--- config.mk ---
export PLATFORM = asap7
export DESIGN_NAME = elastic_pipe_buffer_flat
export DESIGN_NICKNAME = d
export VERILOG_FILES = /design/src/rtl/elastic_pipe_buffer_if.sv /design/src/rtl/elastic_pipe_buffer.sv /design/src/flat_wrapper.sv
export SDC_FILE = /design/constraint.sdc
export NUM_CORES = 1
export LEC_CHECK = 0
export BUFFER_PORTS_ARGS = -buffer_cell BUFx4_ASAP7_75t_R
export CORE_ASPECT_RATIO = 1.4
export CORE_UTILIZATION = 50
export CORNER = BC
export DETAILED_ROUTE_END_ITERATION = 12
export HOLD_SLACK_MARGIN = 3.0
export PLACE_DENSITY = 0.75
export SLEW_MARGIN = 20
export SYNTH_ARGS = -nofsm -noshare
export SYNTH_HDL_FRONTEND = slang
export SYNTH_SLANG_ARGS = --single-unit
export TNS_END_PERCENT = 20
--- constraint.sdc ---
# times in ps, capacitances in fF
create_clock -name clk -period 310 [get_ports clk]
set_input_delay 62 -clock clk [delete_from_list [all_inputs] [get_ports clk]]
set_output_delay 62 -clock clk [all_outputs]
set_load 10 [all_outputs]
--- src/rtl/elastic_pipe_buffer_if.sv ---
// Handshake bundle between a producer stage, the elastic buffer and a consumer stage.
// The slave modport is the buffer's view; master is the surrounding pipeline's view.
interface elastic_pipe_buffer_if #(
  parameter int WIDTH = 32
) ();

  logic             in_valid;
  logic [WIDTH-1:0] in_data;
  logic             in_ready;
  logic             out_valid;
  logic [WIDTH-1:0] out_data;
  logic             out_ready;

  modport slave (
    input  in_valid,
    input  in_data,
    output in_ready,
    output out_valid,
    output out_data,
    input  out_ready
  );

  modport master (
    output in_valid,
    output in_data,
    input  in_ready,
    input  out_valid,
    input  out_data,
    output out_ready
  );

endinterface

--- src/rtl/elastic_pipe_buffer.sv ---
// Elastic pipeline register: a DEPTH-entry circular queue with valid/ready on both
// sides, plus hazard-unit stall (freeze) and flush (squash) controls.
// Handshake outputs depend only on registered state and stall/flush, so there is no
// combinational path from out_ready to in_ready or from in_valid to out_valid.
module elastic_pipe_buffer #(
  parameter int WIDTH = 32,
  parameter int DEPTH = 2
) (
  input  logic                         clk,
  input  logic                         reset,
  input  logic                         stall,
  input  logic                         flush,
  elastic_pipe_buffer_if.slave         bus,
  output logic [$clog2(DEPTH+1)-1:0]   count,
  output logic                         full,
  output logic                         empty
);

  localparam int CW = $clog2(DEPTH + 1);
  localparam int PW = (DEPTH > 1) ? $clog2(DEPTH) : 1;

  logic [WIDTH-1:0] mem [DEPTH];
  logic [PW-1:0]    rdPtr;
  logic [PW-1:0]    wrPtr;
  logic             push;
  logic             pop;

  // Pointers wrap explicitly because DEPTH need not be a power of two.
  function automatic logic [PW-1:0] advance(input logic [PW-1:0] p);
    if (p == PW'(DEPTH - 1)) return '0;
    else                     return p + 1'b1;
  endfunction

  // Handshake and status decode from registered occupancy and hazard controls.
  always_comb begin
    bus.in_ready  = ~stall & ~flush & (count != CW'(DEPTH));
    bus.out_valid = ~stall & ~flush & (count != '0);
    bus.out_data  = bus.out_valid ? mem[rdPtr] : '0;
    full          = (count == CW'(DEPTH));
    empty         = (count == '0);
    push          = bus.in_valid & bus.in_ready;
    pop           = bus.out_valid & bus.out_ready;
  end

  // Pointer and occupancy bookkeeping; reset beats flush, and both discard any transfer.
  always_ff @(posedge clk) begin
    if (reset || flush) begin
      count <= '0;
      rdPtr <= '0;
      wrPtr <= '0;
    end else begin
      if (push) wrPtr <= advance(wrPtr);
      if (pop)  rdPtr <= advance(rdPtr);
      case ({push, pop})
        2'b10:   count <= count + 1'b1;
        2'b01:   count <= count - 1'b1;
        default: count <= count;
      endcase
    end
  end

  // Storage write; contents are not cleared since count gates visibility.
  always_ff @(posedge clk) begin
    if (!reset && push) mem[wrPtr] <= bus.in_data;
  end

endmodule

--- src/flat_wrapper.sv ---
// flat-port wrapper written by rule: the top's interface ports become plain ports
module elastic_pipe_buffer_flat 
#(
  parameter int WIDTH = 32,
  parameter int DEPTH = 2
)
  (clk, reset, stall, flush, count, full, empty, bus_in_valid, bus_in_data, bus_in_ready, bus_out_valid, bus_out_data, bus_out_ready);
  elastic_pipe_buffer_if #(.WIDTH(WIDTH)) bus_i ();
  input  logic clk;
  input  logic reset;
  input  logic stall;
  input  logic flush;
  output logic [$clog2(DEPTH+1)-1:0] count;
  output logic full;
  output logic empty;
  input wire logic [$bits(bus_i.in_valid)-1:0] bus_in_valid;
  input wire logic [$bits(bus_i.in_data)-1:0] bus_in_data;
  output wire logic [$bits(bus_i.in_ready)-1:0] bus_in_ready;
  output wire logic [$bits(bus_i.out_valid)-1:0] bus_out_valid;
  output wire logic [$bits(bus_i.out_data)-1:0] bus_out_data;
  input wire logic [$bits(bus_i.out_ready)-1:0] bus_out_ready;
  assign bus_i.in_valid = bus_in_valid;
  assign bus_i.in_data = bus_in_data;
  assign bus_in_ready = bus_i.in_ready;
  assign bus_out_valid = bus_i.out_valid;
  assign bus_out_data = bus_i.out_data;
  assign bus_i.out_ready = bus_out_ready;
  elastic_pipe_buffer #(.WIDTH(WIDTH), .DEPTH(DEPTH)) u_core (.clk(clk), .reset(reset), .stall(stall), .flush(flush), .bus(bus_i), .count(count), .full(full), .empty(empty));
endmodule
==> run summary, run 1 <==
### Status
- run status: complete, no violations

### Yosys
- share of Yosys cell area claimed by the top area cell type: 41.6%
- portion of the post-synthesis area used by sequential elements: 41.6%
- netlist area before placement: 48.3 µm²
- number of standard cells after synthesis: 357
- number of distinct library cells after synthesis: 21
- Synth area leaders: DFFHQNx1_ASAP7_75t_R 42%, AOI21x1_ASAP7_75t_R 16%, AO21x2_ASAP7_75t_R 8.4%
- most instantiated flip-flop cell in the synthesis netlist: DFFHQNx1_ASAP7_75t_R
- Async SR Flop Fraction: 0%
- Post-Syn Area per Cell: 0.135 µm²
- most numerous cell in the Yosys netlist: DFFHQNx1_ASAP7_75t_R
- most area-hungry cell type in the Yosys netlist: DFFHQNx1_ASAP7_75t_R
- number of nets in the synthesized netlist: 395
- FF+latch count, synth: 69
- number of warnings issued by yosys: 1
- most used standard cells in the synthesized netlist: 69 x DFFHQNx1_ASAP7_75t_R, 65 x AOI21x1_ASAP7_75t_R, 40 x AO21x2_ASAP7_75t_R

### Clock network
- clock slew at reported path FFs: 16 ps
- count of instances resized after the clock tree is built: 0
- number of buffers on the longest clock path: 2
- clock insertion delay at the later pin of the skew report: 45 ps
- CTS H-tree depth: 3
- number of clock sinks seen by CTS: 69
- number of buffers inserted by hold repair at cts: 0
- number of CTS-inserted buffers: 9
- clk root buf: BUFx4_ASAP7_75t_R
- TritonCTS clock tree: built
- total setup buffers inserted after CTS: 0

### Run
- total of max-cap violations: 0

### Critical path
- critical path class: reg -> out
- capturing point of the worst reg2reg path: u_core.mem[0][27]
- Required @ worst endpoint: 248 ps
- slowest cell on the critical path: DFFHQNx1_ASAP7_75t_R
- flop2flop setup slack: 108 ps
- Worst Reg-to-Reg Cells: 5
- startpoint of the lowest-slack register-to-register path: u_core.count[0]
- Critical Path Start Type: flip-flop
- cell-by-cell trace of the critical path: INVx1, OA21x2, OA211x2, BUFx4
- data arrival time of the worst path: 236 ps
- highest net fanout along the worst path: 35
- kind of end point of the critical path: primary output
- delay contributed by the slowest stage of the critical path: 52 ps

### Placed design
- DP Worst Slack: 41.0 ps
- final HPWL from detailed placement: 600 µm
- Placer Congestion: 0.513
- total placed instance area: 56.0 µm²
- number of input and output port buffers inserted: 75

### Routing
- DRC viols: 0
- Routed Antenna Nets: 0
- routed wirelength normalized by instance count: 1.70 µm
- via/cell ratio: 6.44
- first-pass detailed-route iteration total: 4
- wirelength, routed: 862 µm
- number of DRC markers after the initial detailed-route iteration: 76
- number of vias after detailed routing: 3,271

### Power and ir drop
- total power draw: 854 µW
- Power per Cell Area: 14,900 nW/µm²
- leakage dissipation: 0.0363 µW
- Worst IR Drop VDD: 4.41 mV

### STA
- post-route clock period utilization: 96.2%
- sum of negative setup slack: 0 ps
- time the worst path needs with I/O delays and setup: 298 ps
- Worst Skew: 2.69 ps
- number of setup violations in the final report: 0
- maximum frequency from static timing analysis: 3350 MHz
- normalized max-slew margin: 69.4%
- number of failing hold endpoints at the final stage: 0
- slew at the pin with the worst max-slew slack: 97.9 ps
- post-route worst setup slack: 11.9 ps
- RSZ-0062 raised after global routing: false
- count of pins over their slew limit: 0

### Floorplanning
- horizontal extent of the die: 10.3 µm
- overall die area: 141 µm²
- height of the die: 13.6 µm
- initial core utilization: 51.6%
- area of the placeable core: 93.7 µm²
- I/O pin count: 76
- count of standard-cell rows: 42

### Global routing
- wire length of the first global-routing pass: 1.43 mm
- leftover overflow at the end of global routing: 0
- global-route usage over all layers: 7.97%
- largest net degree at the start of global routing: 36
- via count of the first global-routing pass: 3,256

### Worst hold path
- worst hold path stage count: 2
- path class of the lowest-slack min-delay path: in -> reg
- WHS Endpoint: u_core.mem[0][16]
- hold_sp: bus_in_data[16]

### Final layout
- Non-Filler Cell Area, Final: 57.4 µm²
- register area: 20.1 µm²
- area added between synthesis and finish: 18.8%
- number of fillers in the final layout: 524
- NumNets Final: 459
- footprint of the multi-input gates: 23.2 µm²
- share of final-layout standard cells stronger than drive strength 1: 44.3%
- # diodes: 0

[cell families (layout without fill, tap and decap cells)]
kind of cell | after synthesis | in the layout | synth area share (%)
buffers and inverters | 67 | 134 | 10.3
XOR/XNOR | 2 | 2 | 0.694
AO/OA/AOI/OAI | 172 | 172 | 38.5
AND/OR/NAND/NOR | 47 | 47 | 8.90
flip-flops | 69 | 69 | 41.6
[critical path, delay by kind of cell (launching register included)]
kind / cells / cell delay, ps
AOI/OAI and AO/OA: 2 / 88
buffers and inverters: 2 / 44
DFF: 1 / 52
[placed cells by master (no fill, tap or decap)]
cell type,count
OR4x1_ASAP7_75t_R,1
AND3x1_ASAP7_75t_R,3
XNOR2x1_ASAP7_75t_R,1
BUFx3_ASAP7_75t_R,5
DFFHQNx1_ASAP7_75t_R,68
XNOR2x2_ASAP7_75t_R,1
AND2x2_ASAP7_75t_R,5
DFFHQNx2_ASAP7_75t_R,1
OA211x2_ASAP7_75t_R,33
AOI21x1_ASAP7_75t_R,65
AND2x4_ASAP7_75t_R,2
BUFx2_ASAP7_75t_R,1
BUFx6f_ASAP7_75t_R,3
INVx1_ASAP7_75t_R,36
OA21x2_ASAP7_75t_R,7
NOR2x2_ASAP7_75t_R,1
INVx3_ASAP7_75t_R,2
BUFx4f_ASAP7_75t_R,3
NOR2x1_ASAP7_75t_R,2
AO21x1_ASAP7_75t_R,27
BUFx4_ASAP7_75t_R,84
NAND2x1_ASAP7_75t_R,33
AO21x2_ASAP7_75t_R,40
[sequential cells by signal (all words and copies together) (netlist names), named ones only]
| signal | count |
|---|---|
| u_core.mem | 64 |
| u_core.count | 2 |
| u_core.rdPtr | 1 |
| u_core.wrPtr | 1 |
[routing by layer]
layer  share of wire [%]  global-route usage (%)  wire (µm)  vias up
M1                     -                       -          -     1341
M2                    35                    15.8        300     1721
M3                    51                    16.7        443      164
M4                   8.6                    3.17         74       45
M5                   5.0                    3.23         43        0
M6                     0                       0          0        0
M7                     0                       0          0        -
[report_power, final]
part | total [µW] | internal, µW | leakage [µW] | switching [µW]
Sequential | 472 | 425 | 0.0100 | 46.9
Clock | 209 | 98.1 | 0.00104 | 111
Combinational | 173 | 103 | 0.0252 | 70.2
[cell type report]
cell class | count | area share (%)
timing repair buffer | 83 | 14.9
inverter | 37 | 2.87
clock buffer | 13 | 2.34
tap | 84 | 4.27
clock inverter | 1 | 0.127
multi-input combinational | 221 | 40.5
sequential | 69 | 35.1
[per-stage QoR]
step                      cells  hold WS (ps)  utilization, %
after floorplan             357          46.4               -
after global placement      494          47.1            59.8
after detailed placement    494          47.4            59.8
after CTS                   508          33.7            61.3
after global routing        508          31.9            61.3
final                       508          34.7            61.3
[how the worst max path moves through the flow]
stage,start,endpoint,slack (ps)
final,u_core.count[1],bus_out_data[26],12
after global routing,u_core.count[1],bus_out_data[3],0.6
after CTS,u_core.count[1],bus_out_data[6],12
after detailed placement,flush,bus_out_data[0],41
after global placement,flush,bus_out_data[5],43
after floorplan,u_core.count[1],bus_out_data[0],49
Power figures use the tool's default switching activity.
==> run 2: changes to the inputs <==
--- a/config.mk
+++ b/config.mk
@@ -7,6 +7,7 @@
 export LEC_CHECK = 0
 export BUFFER_PORTS_ARGS = -buffer_cell BUFx4_ASAP7_75t_R
 export CORE_ASPECT_RATIO = 1.4
+export CORE_MARGIN = 1.2
 export CORE_UTILIZATION = 50
 export CORNER = BC
 export DETAILED_ROUTE_END_ITERATION = 12
==> run 2 against run 1 <==
Routed wire length grew 4.1%. Clock power is 12% higher. Non-clock buffer count is 1 lower. Clock skew shrank 0.40 ps. First-iteration DRC count fell by 7.9%. Global-route usage is 0.19 points lower. Critical path type unchanged. Worst setup slack got worse by 0.86 ps. Core utilization up 0.16 points. Hold slack got worse by 0.38 ps. Combinational power barely moved.
==> run summary, run 2 (synthesis gave the netlist of run 1 again) <==
### Final layout
- register with the most flip-flops: u_core.mem
- number of fillers in the final layout: 525
- area added between synthesis and finish: 19.1%
- largest registers: u_core.mem: 64 flops, u_core.count: 2 flops
- footprint of the multi-input gates: 23.2 µm²
- Layout Cells excl Fill: 508
- register area: 20.1 µm²
- most common library cell in the layout ignoring fill and taps: BUFx4_ASAP7_75t_R
- NumNets Final: 458
- share of final-layout standard cells stronger than drive strength 1: 44.3%
- # diodes: 0
- max reg flops: 64
- most frequent cells in the layout: 84 x BUFx4_ASAP7_75t_R, 68 x DFFHQNx1_ASAP7_75t_R, 65 x AOI21x1_ASAP7_75t_R, 40 x AO21x2_ASAP7_75t_R, 36 x INVx1_ASAP7_75t_R

### Floorplanning
- count of standard-cell rows: 42
- I/O pin count: 76
- initial core utilization: 51.6%
- height of the die: 14.0 µm
- area of the placeable core: 93.7 µm²
- horizontal extent of the die: 10.7 µm
- overall die area: 150 µm²

### Critical path
- data arrival time of the worst path: 237 ps
- Required @ worst endpoint: 248 ps
- critical path class: reg -> out
- startpoint of the lowest-slack register-to-register path: u_core.count[0]
- highest net fanout along the worst path: 35
- kind of end point of the critical path: primary output
- Critical Path Start Type: flip-flop
- CP startpoint: u_core.count[1]

### STA
- maximum frequency from static timing analysis: 3340 MHz
- Worst Skew: 2.29 ps
- slew at the pin with the worst max-slew slack: 109 ps
- number of failing hold endpoints at the final stage: 0
- normalized max-slew margin: 65.8%
- number of setup violations in the final report: 0
- count of pins over their slew limit: 0
- sum of negative setup slack: 0 ps
- time the worst path needs with I/O delays and setup: 299 ps
- post-route clock period utilization: 96.5%
- RSZ-0062 raised after global routing: false
- post-route worst setup slack: 11.0 ps

### Clock network
- number of clock sinks seen by CTS: 69
- CTS H-tree depth: 3
- total setup buffers inserted after CTS: 0
- clk root buf: BUFx4_ASAP7_75t_R
- number of buffers on the longest clock path: 2
- number of CTS-inserted buffers: 9
- number of buffers inserted by hold repair at cts: 0
- clock slew at reported path FFs: 16 ps
- count of instances resized after the clock tree is built: 0
- clock insertion delay at the later pin of the skew report: 45 ps
- TritonCTS clock tree: built

### Run
- total of max-cap violations: 0

### Routing
- number of vias after detailed routing: 3,285
- DRC viols: 0
- Routed Antenna Nets: 0
- wirelength, routed: 897 µm
- via/cell ratio: 6.47
- routed wirelength normalized by instance count: 1.77 µm
- first-pass detailed-route iteration total: 4
- number of DRC markers after the initial detailed-route iteration: 70

### Global routing
- largest net degree at the start of global routing: 36
- wire length of the first global-routing pass: 1.48 mm
- via count of the first global-routing pass: 3,271
- global-route usage over all layers: 7.77%
- leftover overflow at the end of global routing: 0

### Placed design
- DP Worst Slack: 40.3 ps
- dpl cells: 493
- final HPWL from detailed placement: 614 µm
- Placer Congestion: 0.518
- number of input and output port buffers inserted: 75

### Status
- run status: complete, no violations

### Power and ir drop
- leakage dissipation: 0.0365 µW
- Worst IR Drop VDD: 4.38 mV
- Power per Cell Area: 15,300 nW/µm²

### Worst hold path
- path class of the lowest-slack min-delay path: in -> reg
- hold_sp: bus_in_data[25]

[run 2: routing by layer]
layer  up-vias  wire, µm  global-route usage, %
M1        1340         -                      -
M6           0         0                      0
M7           -         0                      0
M5           0        48                   3.91
M2        1734       327                   15.8
M3         161       444                   15.4
M4          50        76                   2.84
[run 2: critical path: stages (launching register included)]
cell,delay [ps]
DFFHQNx1_ASAP7_75t_R,52
INVx1_ASAP7_75t_R,18
OA21x2_ASAP7_75t_R,44
OA211x2_ASAP7_75t_R,44
BUFx4_ASAP7_75t_R,26
[run 2: final timing paths]
path / end / slack, ps / cells after the start
max: bus_out_data[24] / 11 / 4
min: u_core.mem[0][25] / 34 / 2
max reg2reg: u_core.mem[0][2] / 107 / 5
min reg2reg: u_core.mem[1][0] / 47 / 2
[run 2: where the power goes]
group          switching (µW)  internal (µW)
Clock                     111            122
Sequential               46.9            425
Combinational            70.1            102
Total                     228            650
[run 2: layout make-up]
| class | count | area share (%) |
|---|---|---|
| clock buffer | 15 | 2.86 |
| multi-input combinational | 221 | 40.4 |
| sequential | 69 | 35.0 |
| tap | 84 | 4.26 |
| inverter | 37 | 2.86 |
| timing repair buffer | 82 | 14.7 |
[run 2: through the flow]
step	hold WS [ps]	area (µm²)	total power, µW	utilization (%)
2_1_floorplan	46.4	48.3	629	-
3_3_place_gp	47.1	55.9	655	59.7
3_5_place_dp	47.3	55.9	658	59.7
4_1_cts	32.8	57.5	883	61.4
5_1_grt	31.6	57.5	904	61.4
6_report	34.3	57.5	878	61.4
==> run 3: changes to the inputs <==
--- a/config.mk
+++ b/config.mk
@@ -13,6 +13,7 @@
 export DETAILED_ROUTE_END_ITERATION = 12
 export HOLD_SLACK_MARGIN = 3.0
 export PLACE_DENSITY = 0.75
+export REMOVE_ABC_BUFFERS = 1
 export SLEW_MARGIN = 20
 export SYNTH_ARGS = -nofsm -noshare
 export SYNTH_HDL_FRONTEND = slang
==> run 3 against run 2 <==
Worst setup slack barely moved. Clock-buffer cell count rose by 1. Fmax barely moved. Largest power group unchanged. Sequential cell count did not move. Hold slack improved by 0.14 ps. Register-to-register slack got worse by 9.5 ps.
==> run summary, run 3 (synthesis gave the netlist of run 1 again) <==
### Final layout
- most frequent cells in the layout: 84 x BUFx4_ASAP7_75t_R, 68 x DFFHQNx1_ASAP7_75t_R, 65 x AOI21x1_ASAP7_75t_R, 40 x AO21x2_ASAP7_75t_R, 36 x INVx1_ASAP7_75t_R
- register with the most flip-flops: u_core.mem
- share of final-layout standard cells stronger than drive strength 1: 44.3%
- most common library cell in the layout ignoring fill and taps: BUFx4_ASAP7_75t_R
- # diodes: 0
- area added between synthesis and finish: 19.0%
- max reg flops: 64
- NumNets Final: 457
- largest registers: u_core.mem: 64 flops, u_core.count: 2 flops

### Critical path
- Critical Path Start Type: flip-flop
- startpoint of the lowest-slack register-to-register path: u_core.count[0]
- capturing point of the worst reg2reg path: u_core.wrPtr
- kind of end point of the critical path: primary output
- data arrival time of the worst path: 237 ps
- critical path class: reg -> out
- flop2flop setup slack: 98 ps
- Worst Reg-to-Reg Cells: 5
- delay contributed by the slowest stage of the critical path: 51 ps
- Required @ worst endpoint: 248 ps
- highest net fanout along the worst path: 35
- cell-by-cell trace of the critical path: INVx1, OA21x2, OA211x2, BUFx4
- slowest cell on the critical path: DFFHQNx1_ASAP7_75t_R

### Routing
- wirelength, routed: 881 µm
- via/cell ratio: 6.45
- number of vias after detailed routing: 3,279
- DRC viols: 0
- number of DRC markers after the initial detailed-route iteration: 66
- routed wirelength normalized by instance count: 1.73 µm
- first-pass detailed-route iteration total: 4
- Routed Antenna Nets: 0

### Placed design
- final HPWL from detailed placement: 614 µm
- DP Worst Slack: 38.8 ps
- Placer Congestion: 0.528
- number of input and output port buffers inserted: 75

### STA
- post-route worst setup slack: 11.0 ps
- sum of negative setup slack: 0 ps
- normalized max-slew margin: 69.9%
- maximum frequency from static timing analysis: 3340 MHz
- RSZ-0062 raised after global routing: false
- number of failing hold endpoints at the final stage: 0
- time the worst path needs with I/O delays and setup: 299 ps
- post-route clock period utilization: 96.4%
- slew at the pin with the worst max-slew slack: 96.4 ps
- number of setup violations in the final report: 0
- count of pins over their slew limit: 0
- Worst Skew: 2.29 ps

### Clock network
- total setup buffers inserted after CTS: 0
- clock insertion delay at the later pin of the skew report: 45 ps
- number of buffers inserted by hold repair at cts: 0
- number of clock sinks seen by CTS: 69
- TritonCTS clock tree: built
- count of instances resized after the clock tree is built: 0
- number of CTS-inserted buffers: 9
- clk root buf: BUFx4_ASAP7_75t_R
- clock slew at reported path FFs: 16 ps
- number of buffers on the longest clock path: 2
- CTS H-tree depth: 3

### Global routing
- wire length of the first global-routing pass: 1.46 mm
- via count of the first global-routing pass: 3,349
- global-route usage over all layers: 7.61%
- leftover overflow at the end of global routing: 0
- largest net degree at the start of global routing: 45

### Floorplanning
- initial core utilization: 51.6%
- area of the placeable core: 93.7 µm²
- count of standard-cell rows: 42
- overall die area: 150 µm²
- I/O pin count: 76
- height of the die: 14.0 µm
- horizontal extent of the die: 10.7 µm

### Run
- total of max-cap violations: 0

### Status
- run status: complete, no violations

### Power and ir drop
- Worst IR Drop VDD: 4.29 mV
- Power per Cell Area: 15,500 nW/µm²
- leakage dissipation: 0.0364 µW
- total power draw: 889 µW

### Worst hold path
- hold_sp: bus_in_data[15]
- worst hold path stage count: 2
- path class of the lowest-slack min-delay path: in -> reg
- WHS Endpoint: u_core.mem[0][15]

## run 3: how the worst max path moves through the flow
stage	startpoint	end	slack (ps)	cells past startpoint
2_1_floorplan	flip-flop	bus_out_data[2]	2	3
3_5_place_dp	flush	bus_out_data[28]	39	5
6_report	u_core.count[1]	bus_out_data[30]	11	4
3_3_place_gp	flush	bus_out_data[28]	42	5
5_1_grt	u_core.count[1]	bus_out_data[28]	0.008	4
4_1_cts	u_core.count[1]	bus_out_data[28]	10	4
## run 3: per-stage QoR
step	util [%]	cells	area [µm²]	hold WS, ps
after floorplan	-	327	45.0	46.4
after global placement	59.5	492	55.8	47.1
after detailed placement	59.5	492	55.8	47.4
after CTS	61.4	508	57.5	33.6
after global routing	61.4	508	57.5	31.8
final	61.4	508	57.5	34.5
## run 3: metal layers
metal	global-route usage, %	up-vias	share of wire (%)	wire length (µm)
M1	-	1339	-	-
M2	14.2	1748	34	299
M3	15.6	132	51	447
M4	3.04	60	8.2	72
M5	4.30	0	7.0	62
M6	0	0	0	0
M7	0	-	0	0
## run 3: worst max-delay path, delay by kind of cell, from the launching register on
kind / cells / cell delay, ps
flops: 1 / 51
compound gates: 2 / 90
buf+inv: 2 / 44
## run 3: layout make-up
class / instances / area [µm²]
Clock buffer: 16 / 1.75
Sequential cell: 69 / 20.1
Multi-Input combinational cell: 221 / 23.2
Timing Repair Buffer: 81 / 8.30
Fill cell: 525 / 36.2
Inverter: 37 / 1.65
Tap cell: 84 / 2.45
## run 3: power by group
part | internal, µW | switching, µW | total, µW
sequential | 426 | 47.2 | 473
combinational | 102 | 70.3 | 172
clock | 133 | 111 | 244
